## src/rtl/i2c_readback_fifo.sv

```systemverilog
// Readback FIFO behind i2c_controller: captures {nak, tag, data} results into a
// first-word-fall-through queue and keeps saturating drop/NAK statistics.
module i2c_readback_fifo #(
  parameter int DEPTH    = 16,
  parameter bit DROP_NAK = 1'b0,
  parameter int STAT_W   = 16
) (
  input  logic                       clk_i,
  input  logic                       reset_i,
  input  logic [11:0]                read_tag_i,
  input  logic [7:0]                 read_data_i,
  input  logic                       nak_i,
  input  logic                       read_data_valid_i,
  input  logic                       flush_i,
  input  logic                       clear_stats_i,
  output logic [11:0]                m_tag_o,
  output logic [7:0]                 m_data_o,
  output logic                       m_nak_o,
  output logic                       m_valid_o,
  input  logic                       m_ready_i,
  output logic [$clog2(DEPTH+1)-1:0] count_o,
  output logic                       full_o,
  output logic                       empty_o,
  output logic [STAT_W-1:0]          overflow_count_o,
  output logic [STAT_W-1:0]          nak_count_o
);

  localparam int AW = $clog2(DEPTH);
  localparam int CW = $clog2(DEPTH+1);
  localparam int EW = 21;

  logic [EW-1:0] mem [DEPTH];
  logic [AW-1:0] wr_ptr_reg, wr_ptr_next;
  logic [AW-1:0] rd_ptr_reg, rd_ptr_next;
  logic [CW-1:0] count_reg, count_next;
  logic [EW-1:0] head_reg, head_next;
  logic [EW-1:0] in_entry;
  logic          push_req, push_ok, pop;

  assign in_entry  = {nak_i, read_tag_i, read_data_i};
  assign m_valid_o = (count_reg != '0);
  assign full_o    = (count_reg == CW'(DEPTH));
  assign empty_o   = (count_reg == '0);
  assign count_o   = count_reg;
  assign {m_nak_o, m_tag_o, m_data_o} = head_reg;

  assign push_req = read_data_valid_i & ~(DROP_NAK & nak_i);
  assign pop      = m_valid_o & m_ready_i;
  assign push_ok  = push_req & (~full_o | pop) & ~flush_i;

  always_comb begin
    wr_ptr_next = wr_ptr_reg;
    rd_ptr_next = rd_ptr_reg;
    count_next  = count_reg;
    head_next   = head_reg;
    if (flush_i) begin
      wr_ptr_next = '0;
      rd_ptr_next = '0;
      count_next  = '0;
    end else begin
      wr_ptr_next = wr_ptr_reg + AW'(push_ok);
      rd_ptr_next = rd_ptr_reg + AW'(pop);
      count_next  = count_reg + CW'(push_ok) - CW'(pop);
      // Head register is the registered RAM read; bypass the incoming entry
      // when the queue is (or is about to be) empty so it shows next cycle.
      if (count_next != '0) begin
        if (count_reg == CW'(pop))
          head_next = in_entry;
        else
          head_next = mem[rd_ptr_next];
      end
    end
  end

  always_ff @(posedge clk_i or posedge reset_i) begin
    if (reset_i) begin
      wr_ptr_reg <= '0;
      rd_ptr_reg <= '0;
      count_reg  <= '0;
      head_reg   <= '0;
    end else begin
      wr_ptr_reg <= wr_ptr_next;
      rd_ptr_reg <= rd_ptr_next;
      count_reg  <= count_next;
      head_reg   <= head_next;
    end
  end

  always_ff @(posedge clk_i) begin
    if (push_ok)
      mem[wr_ptr_reg] <= in_entry;
  end

  // Statistic 0 counts overflow drops, statistic 1 counts NAKed results.
  logic [1:0]        stat_inc;
  logic [STAT_W-1:0] stat_reg [2];

  assign stat_inc[0] = push_req & full_o & ~pop & ~flush_i;
  assign stat_inc[1] = read_data_valid_i & nak_i;

  for (genvar gi = 0; gi < 2; gi++) begin : g_stat
    always_ff @(posedge clk_i or posedge reset_i) begin
      if (reset_i)
        stat_reg[gi] <= '0;
      else if (clear_stats_i)
        stat_reg[gi] <= '0;
      else if (stat_inc[gi] && (stat_reg[gi] != {STAT_W{1'b1}}))
        stat_reg[gi] <= stat_reg[gi] + STAT_W'(1);
    end
  end

  assign overflow_count_o = stat_reg[0];
  assign nak_count_o      = stat_reg[1];

endmodule

```

## config.mk

```make
export PLATFORM = ihp-sg13g2
export DESIGN_NAME = i2c_readback_fifo
export DESIGN_NICKNAME = d
export VERILOG_FILES = /design/src/rtl/i2c_readback_fifo.sv
export SDC_FILE = /design/constraint.sdc
export NUM_CORES = 1
export LEC_CHECK = 0
export BUFFER_PORTS_ARGS = -buffer_cell sg13g2_buf_2
export CAP_MARGIN = 20
export CORE_MARGIN = 20
export CORE_UTILIZATION = 55
export DETAILED_ROUTE_END_ITERATION = 7
export PLACE_DENSITY_LB_ADDON = 0.2
export SETUP_SLACK_MARGIN = 0.02
export SLEW_MARGIN = 40
export SYNTH_ARGS = -nofsm -noshare
export SYNTH_HDL_FRONTEND = slang
export SYNTH_SLANG_ARGS = --single-unit
```

## constraint.sdc

```tcl
create_clock -name clk_i -period 1.9 [get_ports clk_i]
set_clock_uncertainty 0.2 [all_clocks]
set_input_delay 0.38 -clock clk_i [delete_from_list [all_inputs] [get_ports clk_i]]
set_output_delay 0.38 -clock clk_i [all_outputs]
set_load 0.02 [all_outputs]
```

==> results of run 1 <==
[per-stage QoR]
stage / setup slack [ps] / instances
detailed placement: -206 / 2287
global route: -131 / 2406
CTS: 3.98 / 2370
global placement: -172 / 2286
floorplan: -10.5 / 2069
finish: -51.5 / 2406
[final cells by class]
| type | count | area (µm²) | share of cell area (%) |
|---|---|---|---|
| flip-flops and latches | 402 | 19700 | 41.8 |
| tie cells | 336 | 2440 | 5.17 |
| repair buffers | 478 | 6150 | 13.0 |
| clock buffers | 66 | 2800 | 5.93 |
| inverters | 86 | 472 | 1.00 |
| multi-input cells | 1038 | 15600 | 33.1 |
[critical path, cell delays in order (launching register included)]
cell and delay, ps:
dfrbpq_2 200, or2_2 150, o21ai_1 190, buf_2 140, xor2_1 160, buf_8 130, buf_1 100, mux4_1 250
mux2_1 130, nor4_2 110, nor4_2 60
[synth_stat cells (3+ instances only)]
| library cell | instances |
|---|---|
| and2_1 | 8 |
| buf_1 | 89 |
| or3_1 | 8 |
| a21o_1 | 18 |
| inv_1 | 85 |
| buf_16 | 3 |
| buf_2 | 38 |
| nor2_2 | 5 |
| or4_1 | 4 |
| and4_1 | 5 |
| dfrbpq_1 | 402 |
| nor2b_1 | 25 |
| mux4_1 | 59 |
| o21ai_1 | 43 |
| a22oi_1 | 35 |
| nor2_1 | 56 |
| nor4_1 | 13 |
| nand3_1 | 33 |
| or2_1 | 21 |
| nand2_1 | 66 |
| mux2_1 | 401 |
| nand3b_1 | 3 |
| nand2b_1 | 29 |
| a221oi_1 | 38 |
| xor2_1 | 15 |
| buf_8 | 41 |
| nor4_2 | 7 |
| nand4_1 | 5 |
| a21oi_1 | 38 |
| and3_1 | 34 |
| nor3_1 | 45 |
| buf_4 | 36 |
| xnor2_1 | 20 |
[worst min path at each step]
stage | from | end | depth (start not counted)
3_5_place_dp | overflow_count_o[10] | overflow_count_o[10] | 2
2_1_floorplan | mem[10][10] | mem[10][10] | 1
6_report | read_tag_i[11] | mem[12][19] | 2
4_1_cts | read_tag_i[11] | mem[12][19] | 2
3_3_place_gp | overflow_count_o[10] | overflow_count_o[10] | 2
5_1_grt | read_tag_i[11] | mem[12][19] | 2
[metal layers]
layer   up-vias  global-route usage [%]  part of all wire [%]
Metal3      402                    16.6                    42
Metal4       17                   0.134                   3.3
Metal5        -                       0                  0.14
Metal1     7507                       -                     -
Metal2     6922                    27.5                    54
[logic make-up (layout without fill, tap and decap cells)]
family | Yosys count | after routing
xor gates and xnor gates | 35 | 35
muxes | 460 | 460
AOI/OAI and AO/OA | 173 | 173
and+or+nand+nor | 370 | 370
other | 1 | 336
buffers and inverters | 293 | 630
DFF | 402 | 402
[power by group through the flow]
stage	registers (mW)	clock network [mW]	logic, mW
floorplan	12.7	0	1.87
global placement	12.7	0	2.84
detailed placement	12.7	0	2.88
CTS	12.7	7.21	2.98
global route	12.7	7.48	3.37
finish	12.7	7.17	3.15
[repair_timing]
action                                  CTS  global route
endpoints found under the setup margin   26           218
pin swaps                                18            56
setup buffers                            16            36
resized for setup                        21            48
hold buffers                              1             0
endpoints found under the hold margin     1             0
==> out/metrics.cfg, run 1 <==
[floorplan]
initial_core_util_pct=55.7
placement_rows=69
die-area_um2=92200
pin_count=88
nWellTaps=0
die_y_um=304
core_um2=68600
die_x_um=304

[setup_path]
reg2reg_to=head_reg[13]
critPathKind=register to register
worstPathRequired_ps=1920
critPathLaunch=count_o[0]
path_max_fanout=6
worstSetupEndpointType=register
endpoint=head_reg[13]
r2r-start=count_o[0]
worst_r2r_path_depth=10
cp.arrival_ps=1970
r2r_slack_ps=-50
crit_path_start_kind=register

[logic_synthesis]
netlist.area_leader.share_pct=51.5
ys_types=39
synthTopCellsByArea=dfrbpq_1 52%, mux2_1 19%, mux4_1 5.9%, buf_8 2.5%, buf_1 1.7%
synthCells=1734
yosys.area_share.xor_xnor_pct=1.33
netlist_area_um2=38200
yosys.area_share.simple_pct=9.13
synth_comb_area_leader=multiplexers
synth.area.mux_share_pct=24.9
synth_compound_area_share_pct=5.00
syn_area_per_cell_um2=22.0
yosys.area.top_type=dfrbpq_1
yosys_register_bits=402
synth_ff_type=dfrbpq_1
synth_warnings=1
synth-seq-area-share_pct=51.5

[power_and_ir_drop]
switching_share_pct=18.8
power_leakage_nw=1720
sequentialPowerShare_pct=55.1
irDropWorstVdd_mv=5.95
power.internal_mw=18.7
report.power.total_mw=23.0
switchingPower_mw=4.31
combinationalPowerShare_pct=13.7
cellPowerDensity_nw_per_um2=487
clockPowerShare_pct=31.2

[timing]
hold_viol_final=0
worst_pin_slew_ps=330
rsz0062_at_grt=yes
tns_ps=-96.3
fin_crit_sh_pct=103
holdWs_ps=56.8
min_period_ps=1950
drv_fanout=0
setup_viol=5
fmax_ghz=0.512
fin_ws_ps=-51.5
slew-limit-headroom_pct=86.8
timing.final.max_slew_violations=0

[cts]
htreeDepth=3
cts_tree=built
numCtsBuffers=60
clockBufferDepth=3
root_buffer=buf_8
clk_latency_ps=340
cts.sink_count=402
path_clk_slew_ps=30

[grt]
grt-ovfl-total=0
grt_antenna_before_repair=0
grt_use_total_pct=10.8
grt_pass1_wl_um=116000
grt_max_degree=9
grt_pass1_vias=15110

[layout]
largest_register_ffs=336
fin_util_pct=68.7
diodes=0
final_common_cell=mux2_1
nNetsFinal=2429
fill_cells=2971
area_delta_synth_final_pct=23.4
final_cell_mix=401 x mux2_1, 397 x dfrbpq_1, 336 x tiehi
layout-drive-gt1-share_pct=16.2
design_area_um2=47200

[drt]
drt_iter0_drc=867
drc=0
wl_metal2_um=42500
via_count=14848
via_per_inst=6.17
wl_metal3_um=33000
wirelength_um=78200
ant_nets=0
routedWlPerCell_um=32.5
metal4_wirelength_um=2620
drt_first_pass_iters=4

[place]
routabilityCongestion=0.509
dp_hpwl_um=58700
placedInstanceArea_um2=43400
portBuffers=87

[flow_run]
cap_violations=0

[hold_path]
hold_path.class=input pin to register

[outcome]
status=complete, but fails checks
violations=negative setup slack

Note: power is estimated with default switching activity, not from simulation.
==> run 2, diff against run 1 <==
Settings changed: PLACE_DENSITY set to 0.8, PLACE_DENSITY_LB_ADDON 0.2 to unset.
==> run 2 against run 1 <==
Net effect: global-route usage up 0.30 points; register-to-register slack better by 70 ps; worst hold slack better by 13 ps; critical path depth unchanged; cell area down 0.43%; count of clock-buffer cells in the layout unchanged; clock power about the same; power up 0.40%; the run now ends clean; utilization down 0.30 points; first-iteration DRC count up 29%; largest cell class unchanged.
==> out/metrics.cfg, run 2 (synthesis results as in run 1) <==
[outcome]
status=finished clean

[floorplan]
die-area_um2=92200
die_y_um=304
pin_count=88
nWellTaps=0
core_um2=68600
die_x_um=304
placement_rows=69
initial_core_util_pct=55.7

[cts]
root_buffer=buf_8
clk_latency_ps=350
path_clk_slew_ps=30
numCtsBuffers=60
clockBufferDepth=3
cts.sink_count=402
cts_tree=built
htreeDepth=3

[setup_path]
worstPathRequired_ps=1920
worstSetupEndpointType=register
critPathKind=register to register
r2r_slack_ps=20
crit_path_start_kind=register
path_max_fanout=8
cp.arrival_ps=1890

[layout]
final_cells=2388
design_area_um2=47000
largest_register_ffs=336
area_delta_synth_final_pct=22.9
diodes=0
nNetsFinal=2411
layout-drive-gt1-share_pct=16.7
final_common_cell=mux2_1
final_cell_mix=401 x mux2_1, 396 x dfrbpq_1, 336 x tiehi

[timing]
hold_viol_final=0
timing.final.max_slew_violations=0
setup_viol=0
min_period_ps=1880
fin_ws_ps=22.8
worst_pin_slew_ps=353
slew-limit-headroom_pct=85.9
rsz0062_at_grt=yes
drv_fanout=0
fin_crit_sh_pct=98.8
fmax_ghz=0.533

[hold_path]
hold_path.class=input pin to register

[flow_run]
cap_violations=0

[grt]
grt-ovfl-total=0
grt_pass1_wl_um=119000
grt_max_degree=9
grt_pass1_vias=15497
grt_antenna_before_repair=0
grt_use_total_pct=11.1

[power_and_ir_drop]
cellPowerDensity_nw_per_um2=491
power.internal_mw=18.7
combinationalPowerShare_pct=13.9
clockPowerShare_pct=31.1
switching_share_pct=19.0
sequentialPowerShare_pct=55.0
power_leakage_nw=1750
irDropWorstVdd_mv=7.52
switchingPower_mw=4.37

[drt]
routedWlPerCell_um=33.6
via_count=15103
drt_first_pass_iters=5
ant_nets=0
wirelength_um=80200
drc=0
drt_iter0_drc=1117
via_per_inst=6.32

[place]
placedInstanceArea_um2=43200
place_inst=2287
portBuffers=87
place_ws_ps=-202
dp_hpwl_um=59400
routabilityCongestion=0.507

## run 2: changes by cell type in the layout (fill, tap and decap cells not counted), sizes merged
cell and delta:
buf -18
## run 2: layer usage
layer   track usage (%)  vias up  wire (µm)
Metal4            0.411        4       3710
Metal1                -     7472          -
Metal2             28.5     7056      42900
Metal3             16.7      571      33600
Metal5                0        -         33
## run 2: final timing paths
check / startpoint / endpoint / cells after the start
worst max-delay path: count_o[2] / head_reg[18] / 10
worst max register to register: count_o[2] / head_reg[18] / 10
max in group asynchronous: reset_i / head_reg[9] / 4
worst min-delay path: read_tag_i[3] / mem[7][11] / 2
min in group asynchronous: reset_i / overflow_count_o[11] / 2
worst min register to register: head_reg[8] / head_reg[8] / 2
## run 2: metrics by stage
| stage | hold slack (ps) | total power, mW | utilization, % | TNS [ps] |
|---|---|---|---|---|
| 2_1_floorplan | 96.8 | 14.6 | - | -17.0 |
| 3_3_place_gp | 80.6 | 15.6 | 63.0 | -20500 |
| 5_1_grt | 21.6 | 23.6 | 68.4 | -532 |
| 4_1_cts | 29.9 | 22.8 | 67.4 | 0 |
| 6_report | 69.6 | 23.1 | 68.4 | 0 |
| 3_5_place_dp | 91.3 | 15.7 | 63.0 | -25320 |
## run 2: area by class of cell
cell class | count | area [µm²]
fillers | 2868 | 21600
flip-flops and latches | 402 | 19700
multi-input cells | 1038 | 15600
repair buffers | 460 | 5940
clock buffers | 66 | 2800
tie cells | 336 | 2440
inverters | 86 | 472
## run 2: worst max-delay path: stages, from the launching register on
cell and delay, ps:
dfrbpq_2 190, or3_1 190, o21ai_1 110, buf_2 110
xor2_1 190, buf_8 150, nor2_2 50, buf_4 140
a221oi_1 180, a22oi_1 130, o21ai_1 110
## run 2: what timing repair did
action / 4_1_cts / 5_1_grt
hold buffers: 1 / 0
endpoints found under the hold margin: 6 / 0
setup endpoints to repair: 36 / 185
resized for setup: 13 / 88
setup buffers: 11 / 23
pin swaps: 6 / 47
gates cloned: 0 / 0
## run 2: power groups by stage
stage,registers (mW),logic (mW),clock network [mW]
6_report,12.7,3.21,7.17
4_1_cts,12.7,2.96,7.19
2_1_floorplan,12.7,1.87,0
5_1_grt,12.7,3.42,7.48
3_3_place_gp,12.7,2.84,0
3_5_place_dp,12.8,2.90,0
